`config.mk`:
```
export PLATFORM = ihp-sg13g2
export DESIGN_NAME = sub16_nibble_serial
export DESIGN_NICKNAME = d
export VERILOG_FILES = /design/src/rtl/sub16_nibble_serial.sv
export SDC_FILE = /design/constraint.sdc
export NUM_CORES = 1
export LEC_CHECK = 0
export ABC_AREA = 1
export BUFFER_PORTS_ARGS = -buffer_cell sg13g2_buf_1
export CAP_MARGIN = 15
export CORE_UTILIZATION = 54
export CTS_CLUSTER_DIAMETER = 150
export DETAILED_ROUTE_END_ITERATION = 10
export HOLD_SLACK_MARGIN = 0.02
export PLACE_DENSITY = 0.81
export SYNTH_ARGS = -nofsm -noshare
export SYNTH_HDL_FRONTEND = slang
export SYNTH_SLANG_ARGS = --single-unit
export TNS_END_PERCENT = 10
```
`constraint.sdc`:
```
create_clock -name clk -period 1.38 [get_ports clk]
set_input_delay 0.138 -clock clk [delete_from_list [all_inputs] [get_ports clk]]
set_output_delay 0.138 -clock clk [all_outputs]
set_load 0.01 [all_outputs]
```
`src/rtl/sub16_nibble_serial.sv`:
```
// sub16_nibble_serial: 16-bit subtractor (a - b - bin), one 4-bit nibble per clock.
// Each nibble is a 4-bit borrow-lookahead group; the carry ripples between nibbles through a register.
// Latency: start sampled at E0, done pulses for one cycle after E4. Issue rate is one operation per 6 cycles.
// Backpressure: none. start is only sampled in IDLE, and a start in RUN or DONE is dropped (no queuing).
//
// Ports:
//   clk, rst_n      clock (rising edge); asynchronous active-low reset
//   start           request, accepted only in IDLE
//   a, b, bin       minuend, subtrahend, borrow-in (captured on accept)
//   busy            high while in RUN
//   done            one-cycle pulse, result valid
//   diff            a - b - bin mod 2^16, held until the next accepted op
//   bout            borrow out
//   ovf             signed overflow (only when SUB16_OVF_FLAG_EN is defined)
//
// Build option: define SUB16_OVF_FLAG_EN to add the ovf port and its logic.
module sub16_nibble_serial (
  input  logic        clk,
  input  logic        rst_n,
  input  logic        start,
  input  logic [15:0] a,
  input  logic [15:0] b,
  input  logic        bin,
  output logic        busy,
  output logic        done,
  output logic [15:0] diff,
  output logic        bout
`ifdef SUB16_OVF_FLAG_EN
  ,
  output logic        ovf
`endif
);

  localparam logic [1:0] ST_IDLE = 2'd0;
  localparam logic [1:0] ST_RUN  = 2'd1;
  localparam logic [1:0] ST_DONE = 2'd2;

  logic [1:0]  state_q, state_d;
  logic [1:0]  idx_q, idx_d;
  logic [15:0] a_q, a_d;
  logic [15:0] b_q, b_d;
  logic        carry_q, carry_d;
  logic [15:0] diff_q, diff_d;
  logic        bout_q, bout_d;

  // Nibble datapath: a + ~b + carry, where carry is the inverted borrow.
  logic [3:0] nib_x, nib_y;
  logic [3:0] nib_p, nib_g;
  logic [3:0] nib_c;
  logic [3:0] nib_sum;
  logic       grp_p, grp_g, grp_cout;

  always_comb begin
    nib_x = a_q[{idx_q, 2'b00} +: 4];
    nib_y = ~b_q[{idx_q, 2'b00} +: 4];
    nib_g = nib_x & nib_y;
    nib_p = nib_x ^ nib_y;
    // Internal bit carries, flattened so they all come straight from carry_q.
    nib_c[0] = carry_q;
    nib_c[1] = nib_g[0] | (nib_p[0] & carry_q);
    nib_c[2] = nib_g[1] | (nib_p[1] & nib_g[0]) | (nib_p[1] & nib_p[0] & carry_q);
    nib_c[3] = nib_g[2] | (nib_p[2] & nib_g[1]) | (nib_p[2] & nib_p[1] & nib_g[0])
             | (nib_p[2] & nib_p[1] & nib_p[0] & carry_q);
    nib_sum  = nib_p ^ nib_c;
    grp_p    = &nib_p;
    grp_g    = nib_g[3] | (nib_p[3] & nib_g[2]) | (nib_p[3] & nib_p[2] & nib_g[1])
             | (nib_p[3] & nib_p[2] & nib_p[1] & nib_g[0]);
    grp_cout = grp_g | (grp_p & carry_q);
  end

`ifdef SUB16_OVF_FLAG_EN
  logic ovf_q, ovf_d;
`endif

  always_comb begin
    state_d = state_q;
    idx_d   = idx_q;
    a_d     = a_q;
    b_d     = b_q;
    carry_d = carry_q;
    diff_d  = diff_q;
    bout_d  = bout_q;
`ifdef SUB16_OVF_FLAG_EN
    ovf_d   = ovf_q;
`endif
    case (state_q)
      ST_IDLE: begin
        if (start) begin
          a_d     = a;
          b_d     = b;
          carry_d = ~bin;
          idx_d   = 2'd0;
          state_d = ST_RUN;
        end
      end
      ST_RUN: begin
        diff_d[{idx_q, 2'b00} +: 4] = nib_sum;
        carry_d = grp_cout;
        idx_d   = idx_q + 2'd1;
        if (idx_q == 2'd3) begin
          state_d = ST_DONE;
          bout_d  = ~grp_cout;
`ifdef SUB16_OVF_FLAG_EN
          // nib_sum[3] is the new diff[15] being written this cycle.
          ovf_d   = (a_q[15] ^ b_q[15]) & (a_q[15] ^ nib_sum[3]);
`endif
        end
      end
      ST_DONE: begin
        state_d = ST_IDLE;
      end
      default: begin
        state_d = ST_IDLE;
      end
    endcase
  end

  always_ff @(posedge clk or negedge rst_n) begin
    if (!rst_n) begin
      state_q <= ST_IDLE;
      idx_q   <= 2'd0;
      a_q     <= 16'd0;
      b_q     <= 16'd0;
      carry_q <= 1'b0;
      diff_q  <= 16'd0;
      bout_q  <= 1'b0;
    end else begin
      state_q <= state_d;
      idx_q   <= idx_d;
      a_q     <= a_d;
      b_q     <= b_d;
      carry_q <= carry_d;
      diff_q  <= diff_d;
      bout_q  <= bout_d;
    end
  end

`ifdef SUB16_OVF_FLAG_EN
  always_ff @(posedge clk or negedge rst_n) begin
    if (!rst_n) begin
      ovf_q <= 1'b0;
    end else begin
      ovf_q <= ovf_d;
    end
  end

  assign ovf = ovf_q;
`endif

  assign busy = (state_q == ST_RUN);
  assign done = (state_q == ST_DONE);
  assign diff = diff_q;
  assign bout = bout_q;

endmodule

```
==> results of run 1 <==
[placed cells by master, fill, tap and decap left out, drive strengths merged]
| cell | synthesis | layout |
|---|---|---|
| buf | 6 | 98 |
| dfrbpq | 54 | 54 |
| mux2 | 34 | 34 |
| nand2 | 31 | 31 |
| nor2 | 24 | 24 |
| inv | 13 | 15 |
| a22oi | 14 | 14 |
| a21oi | 12 | 12 |
| o21ai | 6 | 6 |
| nand3 | 5 | 5 |
| xnor2 | 4 | 4 |
| nor3 | 2 | 2 |
| nand2b | 2 | 2 |
| xor2 | 2 | 2 |
| nor2b | 2 | 2 |
| and2 | 1 | 1 |
| a21o | 1 | 1 |
[metal layers]
metal | vias up | part of all wire | global-route usage
Metal1 | 957 | - | -
Metal2 | 763 | 0.51 | 0.157
Metal3 | 32 | 0.47 | 0.113
Metal4 | 2 | 0.020 | 0.00274
Metal5 | - | 0.0013 | 0
[critical path: stages (launching register included)]
cell,delay (ns)
dfrbpq_2,0.24
buf_1,0.10
nor2_2,0.06
a22oi_1,0.12
nand2_2,0.08
xnor2_1,0.12
nand2_1,0.08
nand2_2,0.05
xor2_1,0.20
mux2_1,0.14
[cells by family (layout without fill, tap and decap cells)]
family / after synthesis / after routing / share of synthesized area
AO/OA/AOI/OAI: 33 / 33 / 0.0745
XOR/XNOR: 6 / 6 / 0.0198
buffers and inverters: 19 / 113 / 0.0396
flip-flops: 54 / 54 / 0.601
multiplexers: 34 / 34 / 0.140
AND/OR/NAND/NOR: 67 / 67 / 0.125
[cells in the mapped netlist, types with 5 or more instances]
cell / instances
a22oi_1: 14
nor2_2: 5
nand2_2: 7
mux2_1: 34
o21ai_1: 6
dfrbpq_1: 54
inv_1: 10
nand2_1: 24
a21oi_1: 12
nand3_1: 5
nor2_1: 19
[metrics by stage]
stage	area [µm²]	cells	worst slack [ns]	hold WS, ns	TNS, ns
global route	5170	307	-0.0247	0.0498	-0.102
CTS	5040	296	0.0123	0.0602	0
global placement	4900	285	0.0129	0.289	0
detailed placement	4900	285	-0.0404	0.286	-0.144
finish	5170	307	0.0628	0.0682	0
floorplan	4400	213	0.183	0.235	0
[path summary, 6_finish.rpt]
check	startpoint	endpoint	slack [ns]	depth (start not counted)
worst max-delay path	idx_q[0]	diff[2]	0.06	9
worst min-delay path	a[0]	a_q[0]	0.07	3
worst max register to register	idx_q[0]	diff[2]	0.06	9
worst min register to register	bout	bout	0.30	2
max in group asynchronous	rst_n	idx_q[0]	0.80	3
min in group asynchronous	rst_n	diff[9]	0.23	1
[state kept, by name, summed over array words and instances (netlist names)]
| name | cells |
|---|---|
| idx_q | 2 |
| b_q | 16 |
| state_q | 2 |
| a_q | 16 |
| bout | 1 |
| carry_q | 1 |
| diff | 16 |
[area by class of cell]
| cell class | instances | area share |
|---|---|---|
| clock buffers | 9 | 0.0253 |
| flip-flops and latches | 54 | 0.512 |
| multi-input cells | 140 | 0.312 |
| clock inverters | 2 | 0.00210 |
| repair buffers | 89 | 0.134 |
| inverters | 13 | 0.0147 |
[what timing repair did]
item                                    4_1_cts  5_1_grt
hold buffers                                  0        0
endpoints found under the setup margin        4       14
setup buffers                                 0       11
pin swaps                                     1       14
resized for setup                             2       14
==> impl_metrics.env, run 1 <==
export IMPL_outcome="complete, no violations"
export IMPL_antenna_found_initial=0
export IMPL_slew_headroom=0.872
export IMPL_drive_gt1_frac=0.143
export IMPL_wl_metal2_um=3780
export IMPL_clock_sinks=54
export IMPL_clkTransAtPathRegs_ns=0.05
export IMPL_nets=343
export IMPL_rsz0062_at_grt="yes"
export IMPL_ys_seq_area_frac=0.601
export IMPL_crit_type="reg -> reg"
export IMPL_period_minus_slack_ns=1.32
export IMPL_wl_metal4_um=147
export IMPL_gp_congestion=0.496
export IMPL_syn_inst=213
export IMPL_n_tap_cell=0
export IMPL_ys_ff_latch=54
export IMPL_routed_via_density=5.71
export IMPL_worstPathRequired_ns=1.49
export IMPL_seq_area_mm2=0.00265
export IMPL_htree_levels=3
export IMPL_synth_area_mm2=0.00440
export IMPL_drt_antenna_violating_nets=0
export IMPL_fmax_ghz=0.759
export IMPL_first_global_vias=1877
export IMPL_drt_initial_drc_count=91
export IMPL_drtPass1Iterations=4
export IMPL_yosysUniqueCellTypes=22
export IMPL_wl_per_cell_um=24.4
export IMPL_final_util=0.663
export IMPL_clk_latency_ns=0.23
export IMPL_synth_warnings=1
export IMPL_drv_fanout=0
export IMPL_worst_pin_slew_ns=0.322
export IMPL_synth_nets=249
export IMPL_cts_tree="built"
export IMPL_yosysTopAreaCell="dfrbpq_1"
export IMPL_io_buffers=54
export IMPL_drt_total_wl_um=7480
export IMPL_hold_viol=0
export IMPL_fillers=368
export IMPL_hpwl_um=5990
export IMPL_avgSynthCellArea_um2=20.7
export IMPL_cts_made_buffers=9
export IMPL_syn_to_final_growth_pct=17.5
export IMPL_antenna_cells=0
export IMPL_yosysTopAreaCellShare=0.601
export IMPL_grt_remaining_overflow=0
export IMPL_critPathMaxFanout=7
export IMPL_die_area_mm2=0.0157
export IMPL_route_detailed_drc=0
export IMPL_cts_max_path_buffers=2
export IMPL_die_y_um=125
export IMPL_crit_path_start_kind="register"
export IMPL_synth_main_ff_cell="dfrbpq_1"
export IMPL_synth_area_top_cells="dfrbpq_1, mux2_1, nand2_1"
export IMPL_hp_class="in -> reg"
export IMPL_multi_input_area_mm2=0.00161
export IMPL_track_usage=0.0669
export IMPL_final_max_slew_viol_count=0
export IMPL_grt_max_degree=9
export IMPL_row_count=23
export IMPL_pin_count=55
export IMPL_period_share=0.955
export IMPL_dr_wl_metal3_um=3540
export IMPL_finalClockSkew_ns=0.00543
export IMPL_finalSetupViolCount=0
export IMPL_cp_arrival_ns=1.43
export IMPL_drv_cap=0
export IMPL_core_area_mm2=0.00780
export IMPL_end_kind="register"
export IMPL_cts_root_buffer="buf_4"
export IMPL_start_util=0.564
export IMPL_num_vias=1754
export IMPL_dieWidth_um=125
export IMPL_grt_pass1_wl_um=11600
Power of run 1 is left out: the tool's default activity adds up to more than one toggle a clock period on the data nets, which glitch-free logic cannot reach.
==> run 2, diff against run 1 <==
--- a/config.mk
+++ b/config.mk
@@ -8,11 +8,13 @@
 export ABC_AREA = 1
 export BUFFER_PORTS_ARGS = -buffer_cell sg13g2_buf_1
 export CAP_MARGIN = 15
-export CORE_UTILIZATION = 54
+export CORE_UTILIZATION = 55
+export CTS_BUF_LIST = sg13g2_buf_4
 export CTS_CLUSTER_DIAMETER = 150
 export DETAILED_ROUTE_END_ITERATION = 10
 export HOLD_SLACK_MARGIN = 0.02
-export PLACE_DENSITY = 0.81
+export PLACE_DENSITY = 0.82
+export RECOVER_POWER = 25
 export SYNTH_ARGS = -nofsm -noshare
 export SYNTH_HDL_FRONTEND = slang
 export SYNTH_SLANG_ARGS = --single-unit
==> impl_metrics.env, run 2 (synthesized netlist as in run 1, its figures left out) <==
export IMPL_rr_worst_depth=9
export IMPL_seq_area_mm2=0.00265
export IMPL_period_minus_slack_ns=1.33
export IMPL_cts_tree="built"
export IMPL_crit_cells=9
export IMPL_min_from="a[4]"
export IMPL_cts_made_buffers=9
export IMPL_crit_buf_inv=1
export IMPL_crit_path_cell_trace="nor2_2 -> buf_1 -> a22oi_1 -> nand2_2 -> xnor2_1 -> nand2_1 -> nand2_2 -> xor2_1 -> mux2_1"
export IMPL_die_area_mm2=0.0155
export IMPL_drt_initial_drc_count=86
export IMPL_ctsHoldBuffers=0
export IMPL_layout_cells_non_filler=308
export IMPL_grtUsagemetal4=0.00607
export IMPL_drive_gt1_frac=0.117
export IMPL_cts_root_buffer="buf_4"
export IMPL_use_metal2=0.157
export IMPL_critPathMaxFanout=7
export IMPL_grt_max_degree=9
export IMPL_min_to="a_q[4]"
export IMPL_grtUsagemetal3=0.112
export IMPL_path_common_cell="nand2_2"
export IMPL_clk_latency_ns=0.23
export IMPL_slowest_stage="dfrbpq_2"
export IMPL_postLayoutCellArea_mm2=0.00516
export IMPL_finalClockSkew_ns=0.00483
export IMPL_place_area_mm2=0.00489
export IMPL_wl_per_cell_um=24.4
export IMPL_antenna_cells=0
export IMPL_placedCellCount=284
export IMPL_worstPathRequired_ns=1.49
export IMPL_slew_headroom=0.880
export IMPL_track_usage=0.0673
export IMPL_reg2reg_from="idx_q[0]"
export IMPL_top_usage_layer="Metal2"
export IMPL_outcome="complete, no violations"
export IMPL_cp_arrival_ns=1.44
export IMPL_drt_antenna_violating_nets=0
export IMPL_drv_cap=0
export IMPL_htree_levels=3
export IMPL_syn_to_final_growth_pct=17.1
export IMPL_rsz0062_at_grt="yes"
export IMPL_route_detailed_drc=0
export IMPL_final_common_cell="buf_1"
export IMPL_crit_type="reg -> reg"
export IMPL_grt_remaining_overflow=0
export IMPL_fillers=362
export IMPL_drt_total_wl_um=7510
export IMPL_clkTransAtPathRegs_ns=0.05
export IMPL_num_vias=1777
export IMPL_final_max_slew_viol_count=0
export IMPL_end_kind="register"
export IMPL_grt_pass1_wl_um=11500
export IMPL_first_global_vias=1875
export IMPL_drtPass1Iterations=4
export IMPL_r2r_end="diff[2]"
export IMPL_die_y_um=124
export IMPL_critical_path_top_delay_family="simple AND/OR/NAND/NOR gates"
export IMPL_hp_class="in -> reg"
export IMPL_hpwl_um=5860
export IMPL_antenna_found_initial=0
export IMPL_fmax_ghz=0.754
export IMPL_nets=344
export IMPL_n_tap_cell=0
export IMPL_reg2reg_setup_slack_ns=0.05
export IMPL_start_util=0.570
export IMPL_clock_sinks=54
export IMPL_hold_ws_ns=0.0638
export IMPL_routed_via_density=5.77
export IMPL_crit_path_start_kind="register"
export IMPL_period_share=0.961
export IMPL_dieWidth_um=124
export IMPL_core_area_mm2=0.00772
export IMPL_final_cell_mix="buf_1, dfrbpq_1, mux2_1"
export IMPL_drv_fanout=0
export IMPL_whs_path_depth=3
export IMPL_gp_congestion=0.503
export IMPL_slowest_delay_ns=0.24
export IMPL_row_count=23
export IMPL_worst_pin_slew_ns=0.300
export IMPL_hold_viol=0
export IMPL_cts_max_path_buffers=2
export IMPL_io_buffers=54
export IMPL_multi_input_area_mm2=0.00161
export IMPL_finalSetupViolCount=0
export IMPL_pin_count=55
## run 2: changes by cell type in the layout (fill, tap and decap cells not counted), sizes merged
cell / before / now
buf: 98 / 99
## run 2: worst min-delay path, cell delays in order
cell and delay, ns:
buf_1 0.05, nand2_1 0.04, o21ai_1 0.04
## run 2: layer usage
metal / share of wire / wire length [µm]
Metal4: 0.035 / 264
Metal3: 0.47 / 3530
Metal2: 0.49 / 3710
Metal5: 0 / 0
## run 2: what timing repair did
item                       CTS  global route
pin swaps                    0            10
gates resized for setup      2            10
setup endpoints to repair    9            14
setup buffers                0            13
## run 2: worst max path at each step
stage	start	endpoint	slack, ns
5_1_grt	idx_q[0]	diff[2]	-0.05
6_report	idx_q[0]	diff[2]	0.05
2_1_floorplan	idx_q[0]	diff[10]	0.18
4_1_cts	idx_q[0]	diff[6]	0.002
3_5_place_dp	idx_q[0]	diff[6]	-0.03
3_3_place_gp	idx_q[1]	diff[2]	0.03
## run 2: final cells by class
class                           count  area share
Clock inverter                      2     0.00211
Inverter                           13      0.0148
Sequential cell                    54       0.514
Clock buffer                        9      0.0253
Multi-Input combinational cell    140       0.312
Timing Repair Buffer               90       0.132
## run 2: metrics by stage
stage           util  setup slack [ns]  setup TNS (ns)
6_report       0.668            0.0541               0
5_1_grt        0.668           -0.0535          -0.308
4_1_cts        0.652           0.00197               0
3_5_place_dp   0.633           -0.0309          -0.113
3_3_place_gp   0.633            0.0338               0
2_1_floorplan      -             0.183               0
Power of run 2 is left out for the same reason.
==> run 3, diff against run 2 <==
--- a/config.mk
+++ b/config.mk
@@ -5,11 +5,9 @@
 export SDC_FILE = /design/constraint.sdc
 export NUM_CORES = 1
 export LEC_CHECK = 0
-export ABC_AREA = 1
 export BUFFER_PORTS_ARGS = -buffer_cell sg13g2_buf_1
 export CAP_MARGIN = 15
 export CORE_UTILIZATION = 55
-export CTS_BUF_LIST = sg13g2_buf_4
 export CTS_CLUSTER_DIAMETER = 150
 export DETAILED_ROUTE_END_ITERATION = 10
 export HOLD_SLACK_MARGIN = 0.02
==> impl_metrics.env, run 3 <==
export IMPL_outcome="finished, violations left"
export IMPL_violations="negative setup slack"
export IMPL_route_detailed_drc=0
export IMPL_drtPass1Iterations=4
export IMPL_synth_main_ff_cell="dfrbpq_1"
export IMPL_grtUsagemetal3=0.103
export IMPL_track_usage=0.0692
export IMPL_fillers=367
export IMPL_slew_headroom=0.873
export IMPL_worstPathRequired_ns=1.50
export IMPL_row_count=23
export IMPL_drv_cap=0
export IMPL_cts_tree="built"
export IMPL_gp_congestion=0.536
export IMPL_drv_fanout=0
export IMPL_use_metal2=0.183
export IMPL_whs_path_depth=2
export IMPL_synth_warnings=1
export IMPL_crit_type="reg -> reg"
export IMPL_min_to="b_q[2]"
export IMPL_fin_ws_ns=-0.0494
export IMPL_rr_worst_depth=8
export IMPL_synth_common_cells="dfrbpq_1, mux2_1, nor2_1"
export IMPL_clk_latency_ns=0.24
export IMPL_finalSetupViolCount=5
export IMPL_ys_ff_latch=54
export IMPL_top_usage_layer="Metal2"
export IMPL_num_vias=1748
export IMPL_final_max_slew_viol_count=0
export IMPL_final_common_cell="buf_1"
export IMPL_seq_area_mm2=0.00265
export IMPL_die_y_um=127
export IMPL_period_share=1.04
export IMPL_cts_max_path_buffers=2
export IMPL_clkTransAtPathRegs_ns=0.05
export IMPL_grtUsagemetal4=0
export IMPL_core_area_mm2=0.00793
export IMPL_hold_viol=0
export IMPL_dieWidth_um=127
export IMPL_yosysTopAreaCellShare=0.569
export IMPL_nets=325
export IMPL_die_area_mm2=0.0161
export IMPL_synth_area_mm2=0.00465
export IMPL_wl_per_cell_um=26.7
export IMPL_yosysUniqueCellTypes=29
export IMPL_fmax_ghz=0.700
export IMPL_n_tap_cell=0
export IMPL_syn_to_final_growth_pct=16.3
export IMPL_cts_root_buffer="buf_4"
export IMPL_critPathMaxFanout=7
export IMPL_r2r_end="bout"
export IMPL_final_cell_mix="buf_1, dfrbpq_1, mux2_1"
export IMPL_start_util=0.586
export IMPL_hp_class="in -> reg"
export IMPL_rsz0062_at_grt="yes"
export IMPL_worst_pin_slew_ns=0.320
export IMPL_synth_area_top_cells="dfrbpq_1, mux2_1, mux4_1"
export IMPL_reg2reg_from="idx_q[0]"
export IMPL_synth_nets=231
export IMPL_clock_sinks=54
export IMPL_antenna_found_initial=0
export IMPL_cp_arrival_ns=1.55
export IMPL_grt_pass1_wl_um=12100
export IMPL_drt_total_wl_um=7720
export IMPL_syn_inst=195
export IMPL_pin_count=55
export IMPL_reg2reg_setup_slack_ns=-0.05
export IMPL_hpwl_um=6240
export IMPL_finalClockSkew_ns=0.00636
export IMPL_end_kind="register"
export IMPL_yosysTopAreaCell="dfrbpq_1"
export IMPL_grt_remaining_overflow=0
export IMPL_cts_made_buffers=9
export IMPL_period_minus_slack_ns=1.43
export IMPL_avgSynthCellArea_um2=23.8
export IMPL_synth_most_common_cell="dfrbpq_1"
export IMPL_routed_via_density=6.05
export IMPL_grt_max_degree=9
export IMPL_multi_input_area_mm2=0.00188
export IMPL_dp_slack_ns=-0.0751
export IMPL_first_global_vias=1914
export IMPL_drive_gt1_frac=0.100
export IMPL_antenna_cells=0
export IMPL_io_buffers=54
export IMPL_htree_levels=3
export IMPL_drt_initial_drc_count=75
export IMPL_drt_antenna_violating_nets=0
export IMPL_crit_path_start_kind="register"
export IMPL_ctsHoldBuffers=0
export IMPL_ys_seq_area_frac=0.569
export IMPL_min_from="b[2]"
==> run 3: cell count changes in the layout (fill, tap and decap cells not counted), sizes merged, moves of 3 or more <==
cell and change:
nand2 -26, nand3 -4, mux4 +8, mux2 +12, a21oi -5, inv -5
nor3 +6, nand2b +7, nor4 +5, a22oi -12, nor2b +3, nor2 -12
==> run 3: worst max-delay path by stage <==
stage,from,endpoint,depth (start not counted)
floorplan,idx_q[0],diff[2],7
global placement,idx_q[0],diff[2],7
detailed placement,idx_q[0],diff[7],7
CTS,idx_q[0],diff[11],8
global route,idx_q[0],bout,8
finish,idx_q[0],bout,8
==> run 3: timing repair <==
item / CTS / global route
setup buffers: 2 / 0
setup endpoints to repair: 10 / 10
pin swaps: 5 / 3
resized for setup: 4 / 3
==> run 3: cell type report <==
type / count / area share
clock buffer: 9 / 0.0242
sequential: 54 / 0.490
inverter: 8 / 0.00806
multi-input combinational: 125 / 0.348
timing repair buffer: 91 / 0.128
clock inverter: 2 / 0.00201
==> run 3: cells by family after synthesis <==
| kind of cell | count (synthesis) | share of synthesized area |
|---|---|---|
| AO/OA/AOI/OAI | 17 | 0.0379 |
| XOR/XNOR | 4 | 0.0125 |
| buffers and inverters | 16 | 0.0324 |
| flip-flops | 54 | 0.569 |
| multiplexers | 54 | 0.245 |
| AND/OR/NAND/NOR | 50 | 0.103 |
==> run 3: per-stage QoR <==
stage	setup TNS [ns]	hold WS, ns	util	std cells	instance area (µm²)
finish	-0.112	0.0816	0.682	289	5410
global route	-0.873	0.0629	0.682	289	5410
CTS	-0.00198	0.0790	0.680	289	5390
detailed placement	-0.528	0.305	0.658	276	5210
global placement	0	0.305	0.658	276	5210
floorplan	0	0.235	-	195	4650
==> run 3: layer usage <==
metal,routed length (µm),share of wire
Metal5,0,0
Metal2,4210,0.55
Metal3,3380,0.44
Metal4,124,0.016
==> run 3: worst max-delay path, cell delays in order (launching register included) <==
cell,delay (ns)
dfrbpq_2,0.20
buf_8,0.09
mux4_1,0.23
nand2b_2,0.14
a221oi_1,0.20
nor4_2,0.09
buf_2,0.12
nor3_2,0.13
a21o_1,0.13
Power of run 3 is left out for the same reason.
